`config.mk`:
```
export PLATFORM = asap7
export DESIGN_NAME = byte_dispatch_seq
export DESIGN_NICKNAME = d
export VERILOG_FILES = /design/src/rtl/byte_dispatch_seq.sv
export SDC_FILE = /design/constraint.sdc
export NUM_CORES = 1
export LEC_CHECK = 0
export ABC_AREA = 1
export ABC_CLOCK_PERIOD_IN_PS = 300
export BUFFER_PORTS_ARGS = -buffer_cell BUFx3_ASAP7_75t_R
export CAP_MARGIN = 20
export CORE_MARGIN = 1
export CORE_UTILIZATION = 40
export CORNER = BC
export DETAILED_ROUTE_END_ITERATION = 7
export HOLD_SLACK_MARGIN = 3.0
export PLACE_DENSITY_LB_ADDON = 0.25
export SETUP_SLACK_MARGIN = 5.0
export SYNTH_ARGS = -nofsm -noshare
export SYNTH_HDL_FRONTEND = slang
export SYNTH_SLANG_ARGS = --single-unit
export TNS_END_PERCENT = 30
```
`constraint.sdc`:
```
# times in ps, capacitances in fF
create_clock -name clk -period 300 [get_ports clk]
set_input_delay 30 -clock clk [delete_from_list [all_inputs] [get_ports clk]]
set_output_delay 30 -clock clk [all_outputs]
set_load 1 [all_outputs]
```
`src/rtl/byte_dispatch_seq.sv`:
```
// byte_dispatch_seq: captures an NUM_BYTES-wide payload plus lane mask and
// dispatches each selected byte to a downstream 3-bit demux, one write strobe
// per set mask bit in ascending lane order, with optional idle gaps between
// strobes and a downstream stall input.
// Optional feature macro: BYTE_DISPATCH_IRQ_EN adds a sticky irq output that
// sets after each completed payload and is cleared by irq_clr.
module byte_dispatch_seq #(
  parameter int NUM_BYTES  = 5,
  parameter int GAP_CYCLES = 0
) (
  input  logic                   clk,
  input  logic                   rst_n,
  input  logic                   in_valid,
  output logic                   in_ready,
  input  logic [8*NUM_BYTES-1:0] in_data,
  input  logic [NUM_BYTES-1:0]   in_mask,
  input  logic                   out_hold,
  output logic [2:0]             sel,
  output logic [7:0]             data_out,
  output logic                   we,
  output logic                   busy,
`ifdef BYTE_DISPATCH_IRQ_EN
  output logic                   done,
  output logic                   irq,
  input  logic                   irq_clr
`else
  output logic                   done
`endif
);

  typedef enum logic [1:0] {
    S_IDLE = 2'd0,
    S_SEND = 2'd1,
    S_GAP  = 2'd2,
    S_DONE = 2'd3
  } state_t;

  state_t                   state_q, state_d;
  logic [2:0]               idx_q, idx_d;
  logic [3:0]               gap_q, gap_d;
  logic [8*NUM_BYTES-1:0]   data_q, data_d;
  logic [NUM_BYTES-1:0]     mask_q, mask_d;
`ifdef BYTE_DISPATCH_IRQ_EN
  logic                     irq_q, irq_d;
`endif

  // Lanes still to be sent after the current one: set mask bits above idx.
  logic [NUM_BYTES-1:0]     above_idx;
  logic [2:0]               first_idx;
  logic [2:0]               next_idx;
  logic                     next_found;
  logic [7:0]               cur_byte;

  genvar gi;
  generate
    for (gi = 0; gi < NUM_BYTES; gi++) begin : g_above
      assign above_idx[gi] = mask_q[gi] && (3'(gi) > idx_q);
    end
  endgenerate

  // Priority searches: lowest set bit of the incoming mask, lowest pending
  // lane above idx, and the captured byte currently addressed by idx.
  always_comb begin
    first_idx  = 3'd0;
    next_idx   = 3'd0;
    next_found = 1'b0;
    cur_byte   = 8'h00;
    for (int k = NUM_BYTES - 1; k >= 0; k--) begin
      if (in_mask[k]) begin
        first_idx = 3'(k);
      end
      if (above_idx[k]) begin
        next_idx   = 3'(k);
        next_found = 1'b1;
      end
    end
    for (int k = 0; k < NUM_BYTES; k++) begin
      if (idx_q == 3'(k)) begin
        cur_byte = data_q[8*k +: 8];
      end
    end
  end

  // State register: all flops, cleared by the synchronous active-low reset.
  always_ff @(posedge clk) begin
    if (!rst_n) begin
      state_q <= S_IDLE;
      idx_q   <= 3'd0;
      gap_q   <= 4'd0;
      data_q  <= '0;
      mask_q  <= '0;
`ifdef BYTE_DISPATCH_IRQ_EN
      irq_q   <= 1'b0;
`endif
    end else begin
      state_q <= state_d;
      idx_q   <= idx_d;
      gap_q   <= gap_d;
      data_q  <= data_d;
      mask_q  <= mask_d;
`ifdef BYTE_DISPATCH_IRQ_EN
      irq_q   <= irq_d;
`endif
    end
  end

  // Next-state logic: capture, lane stepping, gap countdown and completion.
  always_comb begin
    state_d = state_q;
    idx_d   = idx_q;
    gap_d   = gap_q;
    data_d  = data_q;
    mask_d  = mask_q;
    case (state_q)
      S_IDLE: begin
        if (in_valid) begin
          data_d = in_data;
          mask_d = in_mask;
          if (in_mask == '0) begin
            state_d = S_DONE;
          end else begin
            state_d = S_SEND;
            idx_d   = first_idx;
          end
        end
      end
      S_SEND: begin
        // A stall keeps state and idx so the same byte is reissued later.
        if (!out_hold) begin
          if (next_found) begin
            idx_d = next_idx;
            if (GAP_CYCLES > 0) begin
              state_d = S_GAP;
              gap_d   = 4'(GAP_CYCLES - 1);
            end
          end else begin
            state_d = S_DONE;
          end
        end
      end
      S_GAP: begin
        // Counts down regardless of out_hold; the stall only affects SEND.
        if (gap_q == 4'd0) begin
          state_d = S_SEND;
        end else begin
          gap_d = gap_q - 4'd1;
        end
      end
      default: begin
        state_d = S_IDLE;
      end
    endcase
  end

`ifdef BYTE_DISPATCH_IRQ_EN
  // Sticky interrupt: set wins over a clear arriving in the same cycle.
  always_comb begin
    irq_d = irq_q;
    if (irq_clr) begin
      irq_d = 1'b0;
    end
    if (state_q == S_DONE) begin
      irq_d = 1'b1;
    end
  end

  assign irq = irq_q;
`endif

  // Outputs: demux is parked on lane 7 with zero data whenever no strobe.
  always_comb begin
    in_ready = (state_q == S_IDLE);
    busy     = (state_q != S_IDLE);
    done     = (state_q == S_DONE);
    we       = (state_q == S_SEND) && !out_hold;
    sel      = we ? idx_q : 3'b111;
    data_out = we ? cur_byte : 8'h00;
  end

endmodule

```
# After elaboration in Yosys (flattened, before gate mapping)

Index checks and enable logic that the tools add are counted.

Flip-flop bits (word level): 54
Output and inout port bits: 15
Word-level logic and storage cells: 71

$add $sub $neg: 1
Order comparisons: 4
Eq/ne operators: 13
Multiplexer cells: 31
Bitwise gates (word level): 1
Reductions and logical operators: 16

Operator list:

| kind                                                                | number |
|---|---|
| 8-bit two-way mux                                                   | 6 |
| 3-bit two-way mux                                                   | 14 |
| 2-bit != test, second input constant                                | 6 |
| 2-bit two-way mux                                                   | 5 |
| 3-bit by 2-bit == test with 1-bit output, second input constant     | 2 |
| 2-bit by 3-bit > comparator with 1-bit output, first input constant | 2 |
| 2-bit one-hot mux with 3 select lines                               | 1 |
| 3-bit one-hot mux with 2 select lines                               | 1 |
| 1-bit logical AND                                                   | 5 |
| 5-bit zero test                                                     | 1 |
| 5-bit AND reduction                                                 | 1 |
| 2-bit == test, second input constant                                | 2 |
| 4-bit zero test                                                     | 1 |
| 1-bit two-way mux                                                   | 4 |
| 2-bit AND reduction                                                 | 2 |
| 4-bit AND reduction                                                 | 1 |
| 2-bit nonzero test                                                  | 2 |
| 4-bit by 1-bit subtractor with 4-bit output, second input constant  | 1 |
| 3-bit by 1-bit == test with 1-bit output, second input constant     | 1 |
| 3-bit == test, second input constant                                | 1 |
| 1-bit by 3-bit > comparator with 1-bit output, first input constant | 1 |
| 3-bit > comparator, first input constant                            | 1 |
| 3-bit zero test                                                     | 1 |
| 2-bit by 1-bit == test with 1-bit output, second input constant     | 1 |
| 3 further kinds                                                     | 3 |

# Logic depth before layout (Yosys ltp)

Gate-level depths: netlist (run 1).

Depth after elaboration: 9
Depth in mapped cells: 8
Depth with buffers taken out: 7

# Worst setup path after synthesis (run 1)

No wires, ideal clock.

Path kind: reg-to-output
Start: register idx_q[1]
End: output data_out[2]
Arrival: 141.6 ps
Required time: 270.0 ps
Path slack: 128.4 ps
Cell stages (with the launch flop): 8
Path through: DFFHQNx1 BUFx3 INVx1 AND3x1 BUFx2 AO22x1 AOI21x1 AOI21x1

Word-level cells in the longest chain between the ends: 7
Elaborated cells between the ends (all ways): 11

RTL lines:

| what                           | RTL line | text |
|---|---|---|
| start: declaration             | 39       | `logic [2:0] idx_q, idx_d;` |
| start signal: assignment       | 97       | `idx_q <= idx_d;` |
| 3-bit zero test                | 78       | `if (idx_q == 3'(k)) begin` |
| 8-bit two-way mux (4 in a row) | 78       |  |
| 8-bit two-way mux (*)          | 78       |  |
| 8-bit two-way mux (*)          | 177      | `data_out = we ? cur_byte : 8'h00;` |
| end: declaration               | 19       | `output logic [7:0] data_out,` |

Every way passes the cells marked *; elsewhere a longest branch is shown, timed or not.

# Final worst setup path (run 1)

Start: register state_q[0]
End: output data_out[4]

Word-level cells in the longest chain between the ends: 3

RTL lines:

| what                                     | RTL line | text |
|---|---|---|
| start: declaration                       | 38       | `state_t state_q, state_d;` |
| start signal: assignment                 | 96       | `state_q <= state_d;` |
| 2-bit by 1-bit == test with 1-bit output | 175      | `we = (state_q == S_SEND) && !out_hold;` |
| 1-bit logical AND                        | 175      |  |
| 8-bit two-way mux                        | 177      |  |

Every way passes these cells.

==> impl_metrics.json, run 1 <==
{
  "tightest_slew_ps": 107,
  "p_int_w": 0.000470,
  "end_kind": "output port",
  "min_path_cells": 5,
  "ir_drop_v": 0.00554,
  "multi_input_area_um2": 21.4,
  "fin_setup_tns_ps": 0,
  "yosysSeqAreaShare_pct": 37.0,
  "drc_errors": 0,
  "grt_max_degree": 50,
  "p_seq_share_pct": 46.5,
  "cts_tree": "done",
  "start_kind": "flip-flop",
  "power_density_nw_per_um2": 14000,
  "critPathMaxFanout": 43,
  "initial_core_util_pct": 41.2,
  "drv_slew": 0,
  "cp.required_ps": 270,
  "netlist_instances": 334,
  "cts.clk_slew.worst_paths_ps": 37,
  "die_h_um": 12.2,
  "vias": 3199,
  "rows": 37,
  "gp_congestion": 0.603,
  "post_dp_cell_area_um2": 47.7,
  "slew_headroom_pct": 66.4,
  "timing.fmax_mhz": 3620,
  "clockPowerShare_pct": 24.9,
  "stdcell_count": 454,
  "synth_fa_ha_area_share_pct": 0,
  "cts_max_level": 2,
  "antenna_cells": 0,
  "synth_xor_xnor_area_share_pct": 0,
  "clk-insertion-delay-late_ps": 44,
  "p_total_w": 0.000686,
  "vias_per_cell": 7.05,
  "post_cts_resized": 0,
  "root_buffer": "BUFx2",
  "period_minus_slack_ps": 276,
  "finClkSkew_ps": 5.29,
  "synth_cell_types": 29,
  "synth_comb_area_leader": "compound AO/OA/AOI/OAI gates",
  "core_um2": 101,
  "setup_viol": 0,
  "reg2reg_depth": 7,
  "syn_nets": 383,
  "synth_compound_area_share_pct": 27.9,
  "place_hpwl_um": 670,
  "power.leakage_nw": 30.3,
  "syn_area_um2": 41.8,
  "final_hold_viol_count": 0,
  "io_pins": 64,
  "cts_buffers": 5,
  "overflow": 0,
  "nFillCells": 554,
  "io_buffers": 63,
  "r2r_slack_ps": 73,
  "post_drt_wl_per_cell_um": 2.00,
  "yosys_warnings": 1,
  "drv_cap": 0,
  "dieArea_um2": 149,
  "grt_setup_unrepaired": "false",
  "worstSetupStartpoint": "state_q[0]$_SDFFE_PN0P_",
  "track_usage_pct": 7.53,
  "cts.sinks": 53,
  "drive_gt1_share_pct": 36.3,
  "crit_end": "data_out[4]",
  "fp.dieW_um": 12.2,
  "nNetsFinal": 428,
  "first_pass_iters": 4,
  "grt_pass1_wl_mm": 1.47,
  "yosys.area_share.simple_pct": 23.2,
  "ctsLongestPathBuffers": 2,
  "switching_share_pct": 31.4,
  "rr_startpoint": "state_q[0]$_SDFFE_PN0P_",
  "p_sw_w": 0.000215,
  "cts_setup_buffers": 0,
  "drtIter0Drc": 111,
  "grt_pass1_vias": 3009,
  "final_common_cell": "BUFx3",
  "worstHoldPathType": "in2reg",
  "combPwrFrac_pct": 28.6,
  "routed_wl_um": 906,
  "r2r_end": "idx_q[2]$_SDFFE_PN0P_",
  "hold_buffers": 0,
  "path_class": "reg2out",
  "final_cell_area_um2": 48.9,
  "synth-seq-cells": 53,
  "synthToLayoutAreaGrowth_pct": 17.1,
  "status": "finished, final reports clean",
  "post-route-period-util_pct": 92.0,
  "regArea_um2": 15.5,
  "most-common-layout-cells": "BUFx3, INVx1, DFFHQNx1, OA211x2, OR4x1",
  "ant_nets": 0,
  "arrival_ps": 246,
  "placed_cells": 446,
  "syn_area_per_cell_um2": 0.125
}
-- metal layers --
layer  wire length (um)  vias to the layer above  global-route usage [%]
M7                    0                        -                       0
M6                    0                        0                       0
M5                   42                        0                    2.38
M4                   79                       43                    2.06
M3                  399                      194                    13.6
M2                  384                     1702                    19.0
M1                    -                     1260                       -
-- layout make-up --
| type | instances | share of cell area (%) |
|---|---|---|
| Tap cell | 74 | 4.41 |
| Inverter | 62 | 5.75 |
| Clock inverter | 1 | 0.656 |
| Multi-Input combinational cell | 191 | 43.7 |
| Timing Repair Buffer | 66 | 12.0 |
| Sequential cell | 53 | 31.6 |
| Clock buffer | 7 | 1.88 |
-- worst min-delay path by stage --
stage	start	end	slack, ps
floorplan	gap_q[3]$_SDFFE_PN0P_	gap_q[3]$_SDFFE_PN0P_	43
global placement	gap_q[3]$_SDFFE_PN0P_	gap_q[3]$_SDFFE_PN0P_	44
detailed placement	gap_q[3]$_SDFFE_PN0P_	gap_q[3]$_SDFFE_PN0P_	44
CTS	out_hold	state_q[1]$_SDFFE_PN0P_	16
global route	out_hold	state_q[1]$_SDFFE_PN0P_	15
finish	out_hold	state_q[1]$_SDFFE_PN0P_	17
-- stage by stage --
stage,hold slack (ps),setup WS [ps],utilization (%)
final,17.1,24.0,48.2
after detailed placement,44.0,70.1,47.0
after CTS,15.6,16.6,48.2
after global routing,14.8,7.27,48.2
after global placement,44.2,73.8,47.0
after floorplan,42.8,128,-
-- registers in the layout (all words and copies together), names as in the netlist --
name / count
data_q: 40
gap_q: 4
mask_q: 4
idx_q: 3
state_q: 2
-- power groups by stage --
stage / clock network [W] / logic (W) / registers [W]
finish: 0.000171 / 0.000196 / 0.000319
global route: 0.000181 / 0.000206 / 0.000320
CTS: 0.000173 / 0.000196 / 0.000319
detailed placement: 0 / 0.000196 / 0.000328
global placement: 0 / 0.000196 / 0.000328
floorplan: 0 / 0.000163 / 0.000323
-- cell families (layout without fill, tap and decap cells) --
| family | after synthesis | after routing |
|---|---|---|
| AO/OA/AOI/OAI | 94 | 94 |
| buffers and inverters | 90 | 136 |
| AND/OR/NAND/NOR | 97 | 97 |
| flip-flops | 53 | 53 |
-- worst max-delay path, cell delays in order, from the launching register on --
cell	delay, ps
DFFHQNx1	64
INVx5	22
NAND2x2	34
NOR2x2	23
INVx2	26
AOI21x1	11
BUFx3	15
-- cell usage after synthesis, drive strengths merged --
cell type | count | area share, %
AO22 | 3 | 0.94
OAI22 | 1 | 0.35
BUF | 28 | 5.1
INV | 62 | 6.7
OA211 | 44 | 12
AOI22 | 8 | 2.8
DFFHQN | 53 | 37
AOI211 | 1 | 0.42
NAND2 | 22 | 4.7
OR4 | 43 | 11
AND2 | 8 | 1.7
AOI221 | 5 | 2.4
NAND3 | 2 | 0.77
OR2 | 1 | 0.21
NOR3 | 2 | 1.1
OA21 | 4 | 0.98
AO21 | 2 | 0.42
OAI21 | 7 | 2.0
AOI21 | 19 | 5.3
AND3 | 9 | 1.9
NOR2 | 10 | 2.4
No activity file was read; power rests on OpenSTA's default activity.
==> run 2, diff against run 1 <==
--- a/config.mk
+++ b/config.mk
@@ -14,6 +14,7 @@
 export CORNER = BC
 export DETAILED_ROUTE_END_ITERATION = 7
 export HOLD_SLACK_MARGIN = 3.0
+export MAX_ROUTING_LAYER = M5
 export PLACE_DENSITY_LB_ADDON = 0.25
 export SETUP_SLACK_MARGIN = 5.0
 export SYNTH_ARGS = -nofsm -noshare
==> impl_metrics.json, run 2 (synthesized netlist as in run 1, its figures left out) <==
{
  "die_h_um": 12.2,
  "track_usage_pct": 9.79,
  "drc_errors": 0,
  "initial_core_util_pct": 41.2,
  "setup_viol": 0,
  "grt_max_degree": 50,
  "antenna_cells": 0,
  "reg2reg_depth": 7,
  "max_stage_delay_ps": 63,
  "timing.fmax_mhz": 3610,
  "final_hold_viol_count": 0,
  "status": "finished, final reports clean",
  "slew_headroom_pct": 64.7,
  "post_drt_wl_per_cell_um": 2.02,
  "end_kind": "output port",
  "reg.largest.list": "data_q x40, gap_q x4, mask_q x4",
  "finClkSkew_ps": 5.10,
  "min_path_cells": 5,
  "p_total_w": 0.000649,
  "ir_drop_v": 0.00310,
  "gp_congestion": 0.647,
  "regMostFlops": "data_q",
  "post-route-period-util_pct": 92.4,
  "place_hpwl_um": 670,
  "tightest_slew_ps": 113,
  "io_buffers": 63,
  "grt_pass1_vias": 2995,
  "vias": 3117,
  "clk-insertion-delay-late_ps": 44,
  "dr_wl_m3_um": 420,
  "start_kind": "flip-flop",
  "hold_buffers": 0,
  "cts_setup_buffers": 0,
  "dieArea_um2": 149,
  "most-common-layout-cells": "BUFx3, INVx1, DFFHQNx1, OA211x2, OR4x1",
  "cts_buffers": 5,
  "first_pass_iters": 4,
  "m2_length_um": 399,
  "fp.dieW_um": 12.2,
  "drv_cap": 0,
  "core_um2": 101,
  "drtIter0Drc": 111,
  "drive_gt1_share_pct": 36.1,
  "root_buffer": "BUFx2",
  "drv_slew": 0,
  "io_pins": 64,
  "overflow": 0,
  "rows": 37,
  "cts.clk_slew.worst_paths_ps": 36,
  "post_cts_resized": 0,
  "cts_max_level": 2,
  "vias_per_cell": 6.88,
  "grt_pass1_wl_mm": 1.46,
  "cts_tree": "done",
  "period_minus_slack_ps": 277,
  "power_density_nw_per_um2": 13400,
  "wl_m4_um": 60,
  "largest_reg_flops": 40,
  "worstHoldPathType": "in2reg",
  "final_common_cell": "BUFx3",
  "cp.required_ps": 270,
  "power.leakage_nw": 30.0,
  "grt_setup_unrepaired": "false",
  "ant_nets": 0,
  "path_class": "reg2out",
  "cts.sinks": 53,
  "nNetsFinal": 428,
  "routed_wl_um": 913,
  "synthToLayoutAreaGrowth_pct": 15.7,
  "arrival_ps": 247,
  "critPathMaxFanout": 43,
  "fin_setup_tns_ps": 0,
  "ctsLongestPathBuffers": 2,
  "path_cells": "INVx5 -> NAND2x2 -> NOR2x2 -> INVx2 -> AOI21x1 -> BUFx3",
  "cp_slowest_cell": "DFFHQNx1"
}
-- run 2: cell count changes in the layout (fill, tap and decap cells not counted) --
cell	before	now
BUFx12	0	1
BUFx24	1	0
BUFx4f	1	0
CKINVDCx5p33	1	0
INVx3	1	2
-- run 2: layout make-up --
cell class	instances	area (um^2)
Tap cell	74	2.16
Multi-Input combinational cell	191	21.4
Sequential cell	53	15.5
Inverter	62	2.81
Fill cell	552	53.1
Clock inverter	1	0.0729
Clock buffer	6	0.598
Timing Repair Buffer	66	5.89
-- run 2: worst max-delay path, delay by kind of cell (launching register included) --
kind	cells	cell delay (ps)
buf+inv	3	65
simple gates	2	58
flops	1	63
compound gates	1	11
-- run 2: path summary, 6_finish.rpt --
| kind | startpoint | endpoint | slack (ps) |
|---|---|---|---|
| max | state_q[0]$_SDFFE_PN0P_ | data_out[1] | 23 |
| max reg2reg | state_q[0]$_SDFFE_PN0P_ | idx_q[2]$_SDFFE_PN0P_ | 75 |
| min reg2reg | gap_q[3]$_SDFFE_PN0P_ | gap_q[3]$_SDFFE_PN0P_ | 46 |
| min | in_mask[4] | idx_q[2]$_SDFFE_PN0P_ | 17 |
-- run 2: stage by stage --
stage | area (um^2) | utilization (%) | cells | hold WS (ps) | setup slack, ps
floorplan | 41.8 | - | 334 | 42.8 | 128
global placement | 47.7 | 47.0 | 446 | 44.2 | 73.7
detailed placement | 47.7 | 47.0 | 446 | 44.3 | 68.7
CTS | 48.3 | 47.7 | 453 | 16.2 | 18.2
global route | 48.3 | 47.7 | 453 | 16.5 | 9.64
finish | 48.3 | 47.7 | 453 | 16.7 | 22.9
-- run 2: where the power goes --
part | total [W] | switching (W) | internal [W]
Clock | 0.000133 | 0.0000857 | 0.0000477
Combinational | 0.000197 | 0.000111 | 0.0000862
Sequential | 0.000318 | 0.0000136 | 0.000305
-- run 2: per-layer routing --
layer	global-route usage (%)	vias to the layer above	part of all wire, %
M4	2.03	40	6.6
M2	18.4	1665	44
M5	2.16	0	3.6
M1	-	1259	-
M3	14.2	153	46
M7	-	-	0
M6	-	0	0
==> run 3, diff against run 2 <==
--- a/config.mk
+++ b/config.mk
@@ -6,13 +6,14 @@
 export NUM_CORES = 1
 export LEC_CHECK = 0
 export ABC_AREA = 1
-export ABC_CLOCK_PERIOD_IN_PS = 300
+export ABC_CLOCK_PERIOD_IN_PS = 270
 export BUFFER_PORTS_ARGS = -buffer_cell BUFx3_ASAP7_75t_R
 export CAP_MARGIN = 20
 export CORE_MARGIN = 1
 export CORE_UTILIZATION = 40
 export CORNER = BC
 export DETAILED_ROUTE_END_ITERATION = 7
+export GPL_TIMING_DRIVEN = 0
 export HOLD_SLACK_MARGIN = 3.0
 export MAX_ROUTING_LAYER = M5
 export PLACE_DENSITY_LB_ADDON = 0.25
==> constraint.sdc (replaced) <==
# times in ps, capacitances in fF
create_clock -name clk -period 270 [get_ports clk]
set_input_delay 27 -clock clk [delete_from_list [all_inputs] [get_ports clk]]
set_output_delay 27 -clock clk [all_outputs]
set_load 1 [all_outputs]
==> impl_metrics.json, run 3 (synthesized netlist as in run 1, its figures left out) <==
{
  "cts_tree": "done",
  "vias": 3161,
  "switching_share_pct": 28.2,
  "largest_reg_flops": 40,
  "reg.largest.list": "data_q x40, gap_q x4, mask_q x4",
  "rows": 37,
  "antenna_cells": 0,
  "synthToLayoutAreaGrowth_pct": 22.3,
  "arrival_ps": 226,
  "post-route-period-util_pct": 93.8,
  "drv_cap": 0,
  "fin_setup_tns_ps": 0,
  "p_seq_share_pct": 40.6,
  "place_hpwl_um": 697,
  "critPathMaxFanout": 8,
  "grt_pass1_wl_mm": 1.45,
  "cp_slowest_cell": "DFFHQNx1",
  "combPwrFrac_pct": 27.0,
  "start_kind": "flip-flop",
  "ctsLongestPathBuffers": 2,
  "fin_ws_ps": 16.8,
  "first_pass_iters": 4,
  "die_h_um": 12.2,
  "period_minus_slack_ps": 253,
  "max_stage_delay_ps": 40,
  "final_hold_viol_count": 0,
  "tightest_slew_ps": 65.6,
  "drive_gt1_share_pct": 40.2,
  "cts_buffers": 5,
  "drc_errors": 0,
  "cts_setup_buffers": 0,
  "drtIter0Drc": 82,
  "drv_slew": 0,
  "cts.sinks": 53,
  "ir_drop_v": 0.00499,
  "clockPowerShare_pct": 32.4,
  "routed_wl_um": 893,
  "nNetsFinal": 453,
  "grt_pass1_vias": 3011,
  "power_density_nw_per_um2": 16800,
  "end_kind": "output port",
  "status": "finished, final reports clean",
  "post_dp_cell_area_um2": 49.4,
  "root_buffer": "BUFx2",
  "path_buf_inv": 4,
  "finClkSkew_ps": 4.19,
  "io_buffers": 62,
  "setup_viol": 0,
  "post_drt_wl_per_cell_um": 1.86,
  "initial_core_util_pct": 41.2,
  "path_cells": "BUFx3 -> INVx1 -> AND3x1 -> BUFx2 -> AO22x1 -> AOI21x1 -> AOI21x1 -> BUFx3",
  "core_um2": 101,
  "preCtsSetupSlack_ps": 72.4,
  "power.leakage_nw": 32.3,
  "vias_per_cell": 6.60,
  "track_usage_pct": 9.70,
  "gp_congestion": 0.618,
  "nFillCells": 550,
  "grt_setup_unrepaired": "false",
  "overflow": 0,
  "slew_headroom_pct": 79.5,
  "final_cell_area_um2": 51.1,
  "grt_max_degree": 18,
  "regMostFlops": "data_q",
  "cts_max_level": 2,
  "p_sw_w": 0.000242,
  "path_delay_family": "buffers and inverters",
  "clk-insertion-delay-late_ps": 45,
  "timing.fmax_mhz": 3950,
  "cts.clk_slew.worst_paths_ps": 38,
  "io_pins": 64,
  "fp.dieW_um": 12.2,
  "p_int_w": 0.000616,
  "ant_nets": 0,
  "dieArea_um2": 149,
  "worstHoldPathType": "in2reg",
  "final_common_cell": "BUFx3",
  "path_class": "reg2out",
  "most-common-layout-cells": "BUFx3, INVx1, DFFHQNx1, OA211x2, OR4x1",
  "fin_util_pct": 50.4,
  "cp.required_ps": 243
}
## run 3: worst paths after layout
kind | startpoint | end | slack (ps) | cells after the start
min | in_mask[4] | idx_q[2]$_SDFFE_PN0P_ | 10 | 5
min reg2reg | gap_q[3]$_SDFFE_PN0P_ | gap_q[3]$_SDFFE_PN0P_ | 48 | 2
max reg2reg | state_q[0]$_SDFFE_PN0P_ | idx_q[0]$_SDFFE_PN0P_ | 77 | 8
max | idx_q[1]$_SDFFE_PN0P_ | data_out[2] | 17 | 8
## run 3: worst reg2reg max path, stage delays in order, from the launching register on
cell	delay, ps
DFFHQNx1	43
BUFx6f	18
INVx5	10
NAND2x2	17
NOR2x2	24
OAI22x1	26
AOI21x1	24
NAND2x1	10
AOI21x1	10
## run 3: power by group through the flow
stage | sequential [W] | clock, W | combinational [W]
floorplan | 0.000359 | 0 | 0.000181
detailed placement | 0.000359 | 0 | 0.000231
global placement | 0.000359 | 0 | 0.000230
global route | 0.000350 | 0.000287 | 0.000243
CTS | 0.000348 | 0.000280 | 0.000233
finish | 0.000348 | 0.000278 | 0.000232
## run 3: cell type report
type	count	area [um^2]	area share, %
Timing Repair Buffer	63	5.50	10.8
Inverter	62	2.81	5.51
Multi-Input combinational cell	191	21.4	41.8
Buffer	28	2.14	4.19
Tap cell	74	2.16	4.22
Clock buffer	8	1.68	3.28
Sequential cell	53	15.5	30.2
## run 3: metal layers
metal	up-vias	part of all wire [%]	global-route usage (%)	routed length, um
M1	1310	-	-	-
M2	1645	44	18.5	392
M3	157	44	13.7	393
M4	49	7.3	1.76	65
M5	0	4.7	2.54	42
M6	0	0	-	0
M7	-	0	-	0
## run 3: metrics by stage
step           total power, W  cells  hold slack (ps)
2_1_floorplan        0.000539    334             42.8
3_3_place_gp         0.000590    470             44.4
3_5_place_dp         0.000591    470             46.0
4_1_cts              0.000861    479             10.0
5_1_grt              0.000880    479             10.8
6_report             0.000858    479             9.87
## run 3: repair_timing
action                    CTS  global route
gates resized for setup     0             0
hold buffers                1             0
hold endpoints to repair    3             0
